<file path="src/rtl/masked_lane_accumulator.sv">
// Masked lane accumulator: adds the masked lanes of a latched word, one lane per clock.
// Reports sum, lane count and sticky carry through a start/busy/done handshake.
module masked_lane_accumulator #(
  parameter int LANE_W = 8,
  parameter int LANES  = 8,
  parameter int ACC_W  = 8,
  parameter bit SAT_EN = 1'b0
) (
  input  logic                         clk,
  input  logic                         rst_n,
  input  logic                         start,
  input  logic [LANES*LANE_W-1:0]      data,
  input  logic [LANES-1:0]             mask,
  output logic                         busy,
  output logic                         done,
  output logic [ACC_W-1:0]             result,
  output logic [$clog2(LANES+1)-1:0]   count,
  output logic                         overflow
);

  localparam int CW = $clog2(LANES + 1);
  localparam int IW = (LANES > 1) ? $clog2(LANES) : 1;
  localparam int SW = ACC_W + 1;
  localparam logic [IW-1:0] LAST = IW'(LANES - 1);

  typedef enum logic {
    S_IDLE,
    S_RUN
  } state_t;

  state_t                    r_state;
  state_t                    w_state_nx;
  logic                      w_accept;
  logic                      w_last;

  logic [LANES*LANE_W-1:0]   r_data;
  logic [LANES-1:0]          r_mask;
  logic [ACC_W-1:0]          r_acc;
  logic [IW-1:0]             r_idx;
  logic [CW-1:0]             r_cnt;
  logic                      r_ovf;
  logic                      r_done;
  logic [ACC_W-1:0]          r_result;
  logic [CW-1:0]             r_count;
  logic                      r_overflow;

  logic [LANE_W-1:0]         w_lane;
  logic [SW-1:0]             w_sum;
  logic                      w_carry;
  logic [ACC_W-1:0]          w_acc_nx;
  logic [CW-1:0]             w_cnt_nx;
  logic                      w_ovf_nx;

  always_comb begin
    w_state_nx = r_state;
    w_accept   = 1'b0;
    w_last     = 1'b0;
    case (r_state)
      S_IDLE: begin
        if (start) begin
          w_state_nx = S_RUN;
          w_accept   = 1'b1;
        end
      end
      S_RUN: begin
        if (r_idx == LAST) begin
          w_state_nx = S_IDLE;
          w_last     = 1'b1;
        end
      end
      default: w_state_nx = S_IDLE;
    endcase
  end

  // Operands shift down each step, so the current lane is always lane 0
  assign w_lane  = r_data[LANE_W-1:0];
  assign w_sum   = {1'b0, r_acc} + SW'(w_lane);
  assign w_carry = w_sum[ACC_W];

  always_comb begin
    w_acc_nx = r_acc;
    w_cnt_nx = r_cnt;
    w_ovf_nx = r_ovf;
    if (r_mask[0]) begin
      w_acc_nx = (SAT_EN && w_carry) ? '1 : w_sum[ACC_W-1:0];
      w_cnt_nx = r_cnt + CW'(1);
      w_ovf_nx = r_ovf | w_carry;
    end
  end

  always_ff @(posedge clk) begin
    if (!rst_n) begin
      r_state    <= S_IDLE;
      r_data     <= '0;
      r_mask     <= '0;
      r_acc      <= '0;
      r_idx      <= '0;
      r_cnt      <= '0;
      r_ovf      <= 1'b0;
      r_done     <= 1'b0;
      r_result   <= '0;
      r_count    <= '0;
      r_overflow <= 1'b0;
    end else begin
      r_state <= w_state_nx;
      r_done  <= w_last;
      if (w_accept) begin
        r_data <= data;
        r_mask <= mask;
        r_acc  <= '0;
        r_idx  <= '0;
        r_cnt  <= '0;
        r_ovf  <= 1'b0;
      end else if (r_state == S_RUN) begin
        r_data <= r_data >> LANE_W;
        r_mask <= r_mask >> 1;
        r_acc  <= w_acc_nx;
        r_cnt  <= w_cnt_nx;
        r_ovf  <= w_ovf_nx;
        r_idx  <= r_idx + IW'(1);
      end
      if (w_last) begin
        r_result   <= w_acc_nx;
        r_count    <= w_cnt_nx;
        r_overflow <= w_ovf_nx;
      end
    end
  end

  assign busy     = (r_state == S_RUN);
  assign done     = r_done;
  assign result   = r_result;
  assign count    = r_count;
  assign overflow = r_overflow;

endmodule

</file>
<file path="config.mk">
export PLATFORM = asap7
export DESIGN_NAME = masked_lane_accumulator
export DESIGN_NICKNAME = d
export VERILOG_FILES = /design/src/rtl/masked_lane_accumulator.sv
export SDC_FILE = /design/constraint.sdc
export NUM_CORES = 1
export LEC_CHECK = 0
export BUFFER_PORTS_ARGS = -buffer_cell BUFx2_ASAP7_75t_R
export CAP_MARGIN = 20
export CORE_MARGIN = 2
export CORE_UTILIZATION = 40
export CORNER = TC
export DETAILED_ROUTE_END_ITERATION = 8
export GPL_TIMING_DRIVEN = 0
export SLEW_MARGIN = 20
export SYNTH_ARGS = -nofsm -noshare
export SYNTH_HDL_FRONTEND = slang
export SYNTH_SLANG_ARGS = --single-unit
</file>
<file path="constraint.sdc">
# times in ps, capacitances in fF
create_clock -name clk -period 290 [get_ports clk]
set_input_delay 87 -clock clk [delete_from_list [all_inputs] [get_ports clk]]
set_output_delay 87 -clock clk [all_outputs]
set_load 10 [all_outputs]
</file>
### Word-level counts from Yosys, hierarchy flattened

Cells that the tools add are included.

| word-level totals | value |
|---|---|
| bits in registers | 103 |
| bits in latches | 0 |
| RAM bits | 0 |
| bits in read-only memories | 0 |
| input port bits | 75 |
| word-level logic and storage cells | 33 |
| memories | 0 |

| cells by class | value |
|---|---|
| $add $sub $neg | 3 |
| multiply operators | 0 |
| div/mod/pow operators | 0 |
| $lt $le $gt $ge | 0 |
| eq/ne operators | 1 |
| shift operators | 0 |
| multiplexer cells | 13 |
| bitwise gates (word level) | 3 |
| reductions and logical operators | 2 |

Operators by type and width:

| operator | count |
|---|---|
| 64-bit two-way mux | 2 |
| 8-bit two-way mux | 3 |
| 8-bit by 8-bit adder with 9-bit output | 1 |
| 1-bit two-way mux | 6 |
| 4-bit by 1-bit adder with 4-bit output (second input constant) | 1 |
| 4-bit two-way mux | 1 |
| 3-bit by 1-bit adder with 3-bit output (second input constant) | 1 |
| 3-bit == test (second input constant) | 1 |
| 1-bit inverter | 2 |
| 1-bit case mux with 2 select lines | 1 |
| 2-bit nonzero test | 1 |
| 2-bit OR reduction | 1 |
| 1-bit OR | 1 |

### Logic depth before layout (Yosys ltp)

Gate-level depths: netlist of the first run.

| logic depth | value |
|---|---|
| word-level depth | 3 |
| mapped depth | 8 |

### Worst setup path after synthesis of the first run

Ideal clock, no wire load.

| timing path | value |
|---|---|
| kind | reg2reg |
| start point | register r_acc[0] |
| end point | register r_result[4], in the netlist result[4] |
| library setup time | 6.6 ps |
| data arrival time | 276.3 ps |
| data required time | 283.4 ps |
| slack | 7.1 ps |
| cell stages (with the launch flop) | 9 |
| path through | DFFHQNx1 > BUFx6f > NOR2x1 > FAx1 > MAJx2 > OA21x2 > XNOR2x2 > OA211x2 > AO221x1 |

| on the way | value |
|---|---|
| cells in the longest elaborated chain, start to end | 2 |

Ends and longest elaborated chain:

| item | line | RTL |
|---|---|---|
| start, declared | 38 | `logic [ACC_W-1:0] r_acc;` |
| start signal, assigned | 117 | `r_acc <= w_acc_nx;` |
| 8-bit by 8-bit adder with 9-bit output | 77 | `assign w_sum = {1'b0, r_acc} + SW'(w_lane);` |
| 8-bit two-way mux | 84 | `if (r_mask[0]) begin` |
| end signal, assigned | 123 | `r_result <= w_acc_nx;` |
| end, declared | 43 | `logic [ACC_W-1:0] r_result;` |

Every way passes these cells.
A chain may end at the register's enable or synchronous reset.

### Worst setup path in the final report of the first run

| timing path | value |
|---|---|
| start point | register r_data[0] |
| end point | register r_result[7], in the netlist result[7] |

| on the way | value |
|---|---|
| cells in the longest elaborated chain, start to end | 2 |

Ends and longest elaborated chain:

| item | line | RTL |
|---|---|---|
| start, declared | 36 | `logic [LANES*LANE_W-1:0] r_data;` |
| start signal, assigned | 108 | `r_data <= data;` |
| start signal, assigned | 115 | `r_data <= r_data >> LANE_W;` |
| 8-bit by 8-bit adder with 9-bit output | 77 |  |
| 8-bit two-way mux | 84 |  |

Every way passes these cells.

==> results_dict.tcl, run 1 <==
set metrics [dict create \
    outcome "finished, final reports clean" \
    routedWlPerCell_um 2.35 \
    synth_common_cells "DFFHQNx1 (103), NAND2x1 (74), OA211x2 (73), AOI211x1 (68), BUFx2 (49)" \
    clkSinkCount 103 \
    rsz0062_at_grt "yes" \
    clockBufferDepth 2 \
    cp_num_buf_inv 2 \
    maxSlewHeadroom_pct 76.9 \
    htreeDepth 3 \
    regArea_um2 30.1 \
    path_cells "BUFx6f -> BUFx3 -> OA222x2 -> OR5x2 -> AO32x1 -> XNOR2x1 -> AO21x2" \
    synth_top_cell_area_share_pct 38.1 \
    syn-mean-instance-area_um2 0.143 \
    drc 0 \
    cpMaxStageDelayCell "DFFHQNx1" \
    wl_m2_um 717 \
    hold_end "r_data[56]" \
    worstPathArrival_ps 349 \
    hold_path.startpoint "data[56]" \
    cp_slowest_stage_delay_ps 58 \
    syn_to_final_growth_pct 17.0 \
    synth_comb_area_leader "compound AO/OA/AOI/OAI gates" \
    vias 5591 \
    r2r_cells 7 \
    port_buffers 88 \
    ant_nets 0 \
    num-fill-cells 984 \
    setup_violations 0 \
    std_cell_rows 51 \
    routed-wl-m4_um 154 \
    cap_viol_max_count 0 \
    cp.required_ps 357 \
    vias_per_cell 7.26 \
    tritoncts "done" \
    placed_area_um2 88.2 \
    cts_buffers 9 \
    multi_input_area_um2 43.4 \
    synthAdderAreaFrac_pct 0.925 \
    clk_pin_slew_ps 33 \
    fmax_ghz 3.54 \
    post-route-cell-area_um2 92.3 \
    cts-root-buf "BUFx4" \
    period_needed_ps 283 \
    nets 739 \
    first_iter_violations 197 \
    synth_compound_area_share_pct 33.2 \
    power.density_mw_per_mm2 9810 \
    cp_max_fo 5 \
    path_class "flop to flop" \
    clock_latency_ps 68 \
    synthXorXnorAreaFrac_pct 3.49 \
    antenna_cells 0 \
    grt.total_usage_pct 6.71 \
    fin_skew_ps 5.23 \
    r2r-start "r_data[0]" \
    grt_pass1_wl_um 2780 \
    wl_um 1810 \
    synthTopCellsByArea "DFFHQNx1 (38%), AOI211x1 (15%), OA211x2 (11%), NAND2x1 (8.2%), BUFx2 (4.5%)" \
    fin_util_pct 47.9 \
    dieArea_um2 325 \
    first_global_vias 5276 \
    drive_above_1_share_pct 45.7 \
    critical_path.top_delay_family "compound AO/OA/AOI/OAI gates" \
    grt_max_degree 19 \
    synth-async-reset-ratio_pct 0 \
    drt-pass1-iter-count 4 \
    yosysWarnings 1 \
    p_leak_nw 74.0 \
    hold_depth 3 \
    netlist_instances 552 \
    yosysTopAreaCell "DFFHQNx1" \
    endpoint_kind "flop" \
    hp-class "primary input to flop" \
    ir_drop_v 0.00390 \
    cts_hold_repair.buffers 0 \
    wl_m3_um 855 \
    finalCritPeriodShare_pct 97.4 \
    netlist_area_um2 78.8 \
    ioPinCount 90 \
    max_slew.worst_pin.slew_ps 74.1 \
    syn_nets 628 \
    r2r_slack_ps 7 \
    coreArea_um2 193 \
    synth-seq-area-share_pct 38.1 \
    place_hpwl_um 1370 \
    die_h_um 18.0 \
    gp_congestion 0.557 \
    reg2reg_to "result[7]" \
    ys.flop_type "DFFHQNx1" \
    start_kind "flop" \
    die_w_um 18.0 \
    start_util_pct 40.9 \
    synthSimpleGateAreaFrac_pct 17.3 \
    overflow 0 \
    drv_slew 0 \
    hold_violations 0 \
    yosysUniqueCellTypes 40 \
    synth.most_common_cell "DFFHQNx1" \
    ys_ff_latch 103 \
]
layout by cell type, fill, tap and decap left out, drive strengths merged, types with 4 or more instances in the layout:
cell type	netlist	final
BUF	55	166
DFFHQN	103	103
NAND2	74	74
OA211	73	73
AOI211	68	68
INV	28	31
AND3	23	23
AO21	21	21
AND2	16	16
NOR2	16	16
XOR2	9	9
OAI21	9	9
OR3	9	9
OR2	8	8
XNOR2	8	8
AO221	5	5
MAJ	4	4
area by class of cell:
type                            count  share of cell area, %
Clock inverter                      5                   1.04
Tap cell                          102                   3.22
Buffer                             52                   4.34
Timing Repair Buffer              103                   8.61
Sequential cell                   103                   32.6
Inverter                           28                   1.44
Clock buffer                       11                   1.69
Multi-Input combinational cell    366                   47.1
kinds of logic (layout without fill, tap and decap cells):
family	count (synthesis)	count (layout)
AO/OA/AOI/OAI	191	191
AND/OR/NAND/NOR	153	153
flip-flops	103	103
buffers and inverters	83	199
XOR/XNOR	17	17
adder cells (fa/ha/maj)	5	5
state kept, by name, indices dropped and copies added, names as in the netlist:
name and count:
r_acc 8, r_idx 3, r_cnt 4, done 1, overflow 1, r_ovf 1, result 8, r_data 64
count 4, r_mask 8, busy 1
where the power goes:
part | total, W | switching (W) | internal [W]
clock | 0.000273 | 0.000156 | 0.000117
sequential | 0.000464 | 0.0000172 | 0.000447
combinational | 0.000168 | 0.0000862 | 0.0000820
per-stage QoR:
step / TNS, ps / hold slack [ps] / worst slack, ps / power, W / cells
floorplan: 0 / 55.1 / 7.12 / 0.000605 / 552
global placement: -12.4 / 56.7 / -10.1 / 0.000642 / 742
detailed placement: -14.5 / 56.8 / -9.20 / 0.000644 / 742
CTS: -1.40 / 45.3 / -0.702 / 0.000909 / 766
global route: -0.565 / 42.6 / -0.565 / 0.000933 / 770
finish: 0 / 47.3 / 7.49 / 0.000905 / 770
per-layer routing:
metal,track usage (%),vias up,part of all wire [%]
M7,0,-,0
M3,13.2,266,47
M5,2.68,0,4.6
M4,2.43,69,8.5
M2,14.5,3056,40
M6,0,0,0
M1,-,2200,-
worst max-delay path by stage:
stage / cells past startpoint / to / startpoint
floorplan: 8 / result[4] / r_acc[0]
finish: 7 / result[7] / r_data[0]
global route: 9 / r_ovf / r_data[0]
CTS: 8 / result[7] / busy
global placement: 4 / busy / busy
detailed placement: 4 / busy / busy
what timing repair did:
| action | in CTS | in global routing |
|---|---|---|
| resized for setup | 15 | 8 |
| endpoints found under the setup margin | 3 | 9 |
| setup buffers | 8 | 7 |
| cloned | 0 | 0 |
| pin swaps | 4 | 7 |
worst min-delay path: stages:
cell and delay [ps]:
BUFx2 15, AO21x1 18, AND3x1 16
No activity file was read; power rests on OpenSTA's default activity.
==> run 2, diff against run 1 <==
Settings changed: ABC_AREA set to 1.
==> run 2 against run 1 <==
Net effect:
- hold slack gained 3.6 ps
- area after synthesis shrank 5.3%
- global-route usage shrank 0.33 points
- clock power grew 4%
- non-clock buffer count shrank 25
- largest power group unchanged
==> results_dict.tcl, run 2 <==
set metrics [dict create \
    clk_pin_slew_ps 29 \
    largest_reg_flops 64 \
    grt_pass1_wl_um 2500 \
    mostFrequentLayoutCell "BUFx2" \
    clock_latency_ps 67 \
    crit_cells 3 \
    cap_viol_max_count 0 \
    cpMostUsedCell "BUFx12f" \
    period_needed_ps 277 \
    grt.total_usage_pct 6.37 \
    start_util_pct 40.7 \
    placed_area_um2 84.1 \
    tns_ps 0 \
    max_slew.worst_pin.slew_ps 59.3 \
    setup_violations 0 \
    top_register "r_data" \
    yosysWarnings 1 \
    wl_um 1620 \
    synth_common_cells "DFFHQNx1 (103), INVx1 (95), AO22x1 (78), AND2x2 (70), AO21x1 (45)" \
    tritoncts "done" \
    rsz0062_at_grt "no" \
    cpMaxStageDelayCell "DFFHQNx1" \
    p_leak_nw 76.8 \
    ys_ff_latch 103 \
    path_class "flop to output port" \
    clockBufferDepth 2 \
    r2r-start "busy" \
    port_buffers 89 \
    first_iter_violations 113 \
    ant_nets 0 \
    start_kind "flop" \
    die_w_um 17.7 \
    synthTopCellsByArea "DFFHQNx1 (40%), AO22x1 (14%), AND2x2 (8.2%), INVx1 (5.6%), AO21x1 (5.3%)" \
    drc 0 \
    vias 5095 \
    multi_input_area_um2 36.9 \
    fin_cells 790 \
    htreeDepth 3 \
    yosysUniqueCellTypes 30 \
    power.density_mw_per_mm2 10300 \
    p_total_w 0.000899 \
    syn_nets 657 \
    ioPinCount 90 \
    fmax_ghz 3.61 \
    endpoint_kind "output port" \
    hp-class "flop to flop" \
    synth-seq-area-share_pct 40.2 \
    reg2reg_to "r_acc[5]" \
    place_hpwl_um 1270 \
    netlist_instances 581 \
    worstPathArrival_ps 190 \
    grt_max_degree 19 \
    critical_path.top_delay_family "flip-flops" \
    fin_skew_ps 4.75 \
    synth_top_cell_area_share_pct 40.2 \
    cts_buffers 9 \
    r2r_slack_ps 18 \
    hold_path.startpoint "count[3]" \
    drv_slew 0 \
    setup.worst_path.end "busy" \
    std_cell_rows 50 \
    critPathLaunch "busy" \
    syn-mean-instance-area_um2 0.129 \
    drt-pass1-iter-count 3 \
    first_global_vias 4901 \
    cp.required_ps 203 \
    cp_num_buf_inv 3 \
    vias_per_cell 6.45 \
    path_cells "INVx3 -> BUFx12f -> BUFx12f" \
    routedWlPerCell_um 2.05 \
    num-fill-cells 968 \
    post-route-cell-area_um2 87.1 \
    nets 762 \
    synth-async-reset-ratio_pct 0 \
    cp_slowest_stage_delay_ps 66 \
    yosysTopAreaCell "DFFHQNx1" \
    final_cell_mix "BUFx2 (111), DFFHQNx1 (100), INVx1 (95)" \
    syn_to_final_growth_pct 16.6 \
    netlist_area_um2 74.7 \
    place_inst 770 \
    cp_max_fo 2 \
    finalCritPeriodShare_pct 95.5 \
    die_h_um 17.7 \
    dieArea_um2 312 \
    cts-root-buf "BUFx4" \
    r2r_cells 8 \
    gp_congestion 0.537 \
    antenna_cells 0 \
    overflow 0 \
    ir_drop_v 0.00364 \
    hold_violations 0 \
    synth.most_common_cell "DFFHQNx1" \
    clkSinkCount 103 \
    regArea_um2 30.1 \
    outcome "finished, final reports clean" \
    coreArea_um2 184 \
    maxSlewHeadroom_pct 81.5 \
    ys.flop_type "DFFHQNx1" \
    drive_above_1_share_pct 41.6 \
]
[run 2: worst reg2reg max path: stages (launching register included)]
cell and delay, ps:
DFFHQNx1 66, BUFx3 27, BUFx3 27, AND2x4 29, BUFx12f 19, NOR2x2 21
INVx2 25, AO21x1 31, AOI21x1 13
[run 2: worst min-delay path by stage]
stage | cells after the start | endpoint | slack, ps
floorplan | 1 | count[3] | 50
global placement | 1 | count[3] | 51
detailed placement | 1 | count[3] | 52
CTS | 1 | count[3] | 51
global route | 3 | r_data[59] | 50
finish | 1 | count[3] | 51
[run 2: what timing repair did]
| action | in CTS | in global routing |
|---|---|---|
| endpoints found under the setup margin | 1 | 3 |
| hold buffers | 0 | 0 |
| gates cloned | 0 | 0 |
| resized for setup | 6 | 3 |
| setup buffers | 2 | 5 |
[run 2: layout make-up]
cell class                      instances  area share, %
Tap cell                              100           3.35
Timing Repair Buffer                   96           8.37
Buffer                                 34           3.68
Sequential cell                       103           34.5
Multi-Input combinational cell        341           42.3
Clock buffer                           15           2.54
Inverter                              101           5.19
[run 2: layer usage]
layer	vias to the layer above	global-route usage [%]	wire (um)
M1	2103	-	-
M2	2720	14.6	700
M4	59	2.54	128
M3	211	11.8	709
M6	0	0	0
M7	-	0	0
M5	2	2.27	76
[run 2: stage by stage]
step / hold slack (ps) / utilization, % / setup slack (ps)
finish: 50.9 / 47.4 / 13.1
global route: 49.9 / 47.4 / 5.06
detailed placement: 51.7 / 45.8 / 3.12
floorplan: 49.6 / - / 25.8
global placement: 50.9 / 45.8 / 4.94
CTS: 51.1 / 47.2 / 2.29
[run 2: kinds of logic (layout without fill, tap and decap cells)]
| logic type | after synthesis | after routing | share of synthesized area [%] |
|---|---|---|---|
| compound gates | 199 | 199 | 30.4 |
| xor+xnor | 15 | 15 | 3.26 |
| fa+ha+maj | 2 | 2 | 0.449 |
| buf+inv | 137 | 246 | 10.5 |
| flops | 103 | 103 | 40.2 |
| simple gates | 125 | 125 | 15.2 |
[run 2: power breakdown]
part           switching, W  internal [W]  total (W)
Combinational     0.0000760     0.0000829   0.000159
Clock              0.000138      0.000147   0.000285
Sequential        0.0000117      0.000444   0.000455
==> run 3, diff against run 2 <==
Settings changed: PLACE_DENSITY set to 0.68.
==> run 3 against run 2 <==
Net effect:
- cell count is the same
- power is 5.6% lower
- register-to-register slack lost 6 ps
- global-route usage about the same
- largest power group unchanged
- non-clock buffer count is 1 lower
- sequential power about the same
- clock skew increased by 1.2 ps
- sequential share of layout area rose by 0.18 points
- via count up 1.7%
- first-iteration DRC count shrank 8.0%
- sequential cell count unchanged
- combinational power about the same
==> results_dict.tcl, run 3 (synthesis gave the netlist of run 2 again) <==
set metrics [dict create \
    outcome "finished, final reports clean" \
    clock_latency_ps 69 \
    vias 5182 \
    m3_usage_pct 11.9 \
    grt_max_degree 19 \
    htreeDepth 3 \
    drive_above_1_share_pct 41.3 \
    ioPinCount 90 \
    wl_m2_um 648 \
    cp_max_fo 4 \
    ant_nets 0 \
    syn_to_final_growth_pct 15.8 \
    finalCritPeriodShare_pct 95.8 \
    overflow 0 \
    endpoint_kind "flop" \
    power.density_mw_per_mm2 9810 \
    cp.required_ps 345 \
    gp_congestion 0.553 \
    period_needed_ps 278 \
    ir_drop_v 0.00285 \
    wl_um 1620 \
    cts_buffers 9 \
    path_class "flop to flop" \
    drc 0 \
    tritoncts "done" \
    clockBufferDepth 2 \
    wl_m3_um 725 \
    first_global_vias 4980 \
    clkSinkCount 103 \
    first_iter_violations 104 \
    maxSlewHeadroom_pct 81.3 \
    drt-pass1-iter-count 4 \
    drv_slew 0 \
    r2r_slack_ps 12 \
    port_buffers 89 \
    grt.total_usage_pct 6.38 \
    die_h_um 17.7 \
    top_register "r_data" \
    pwr-share-seq_pct 53.5 \
    cts-root-buf "BUFx4" \
    final_cell_mix "BUFx2 (110), DFFHQNx1 (102), INVx1 (95)" \
    fmax_ghz 3.60 \
    nets 761 \
    pwr-share-clk_pct 27.9 \
    largest_reg_flops 64 \
    antenna_cells 0 \
    grt_pass1_wl_um 2500 \
    grt.busiest_layer "M2" \
    cap_viol_max_count 0 \
    vias_per_cell 6.56 \
    coreArea_um2 184 \
    die_w_um 17.7 \
    p_leak_nw 75.5 \
    hp-class "primary input to flop" \
    max_slew.worst_pin.slew_ps 59.7 \
    holdWs_ps 50.9 \
    p_comb_share_pct 18.6 \
    power_switching_share_pct 29.1 \
    setup_violations 0 \
    use_m4_pct 2.99 \
    start_util_pct 40.7 \
    start_kind "flop" \
    clk_pin_slew_ps 33 \
    p_sw_w 0.000247 \
    fin_skew_ps 5.91 \
    hold_violations 0 \
    std_cell_rows 50 \
    routed-wl-m4_um 168 \
    routedWlPerCell_um 2.05 \
    rsz0062_at_grt "no" \
    grtUsagem2_pct 14.0 \
    worstPathArrival_ps 333 \
    dieArea_um2 312 \
    fin_util_pct 47.1 \
    intPower_w 0.000602 \
    place_hpwl_um 1290 \
    mostFrequentLayoutCell "BUFx2" \
]
run 3: what timing repair did:
item,CTS,global route
setup endpoints to repair,3,3
resized for setup,7,1
setup buffers,3,3
pin swaps,0,1
hold buffers,0,0
run 3: path summary, 6_finish.rpt:
check | startpoint | end | cells after the start
worst min-delay path | data[57] | r_data[57] | 3
worst max-delay path | r_data[0] | r_acc[4] | 9
worst min register to register | count[3] | count[3] | 1
worst max register to register | r_data[0] | r_acc[4] | 9
run 3: metal layers:
| metal | up-vias | share of wire [%] |
|---|---|---|
| M4 | 71 | 10 |
| M5 | 0 | 5.0 |
| M2 | 2775 | 40 |
| M7 | - | 0 |
| M1 | 2103 | - |
| M3 | 233 | 45 |
| M6 | 0 | 0 |
run 3: final cells by class:
class / count / area [um2]
clock inverter: 6 / 0.860
multi-input combinational: 341 / 36.9
timing repair buffer: 95 / 7.20
fill: 986 / 97.2
clock buffer: 10 / 1.04
inverter: 101 / 4.53
sequential: 103 / 30.0
buffer: 34 / 3.09
tap: 100 / 2.92
run 3: critical path: stages, from the launching register on:
cell      delay, ps
DFFHQNx2         81
NOR2x2           20
FAx1             20
INVx1            19
NAND2x1          15
BUFx3            22
OA21x2           24
XOR2x2           33
AOI21x1          14
AOI21x1          14
run 3: metrics by stage:
step                      setup TNS, ps  power (W)  instance area [um2]  setup slack [ps]  cells
final                                 0   0.000849                 86.5              12.2    790
after global routing                  0   0.000873                 86.5              2.08    790
after CTS                             0   0.000852                 86.5              1.34    788
after detailed placement         -0.695   0.000629                 84.1            -0.695    770
after global placement                0   0.000627                 84.1              5.33    770
after floorplan                       0   0.000595                 74.7              25.8    581
run 3: power groups by stage:
| stage | Combinational, W | Clock [W] | Sequential (W) |
|---|---|---|---|
| 2_1_floorplan | 0.000122 | 0 | 0.000472 |
| 3_3_place_gp | 0.000154 | 0 | 0.000473 |
| 3_5_place_dp | 0.000155 | 0 | 0.000474 |
| 4_1_cts | 0.000159 | 0.000238 | 0.000455 |
| 5_1_grt | 0.000166 | 0.000252 | 0.000456 |
| 6_report | 0.000158 | 0.000237 | 0.000455 |
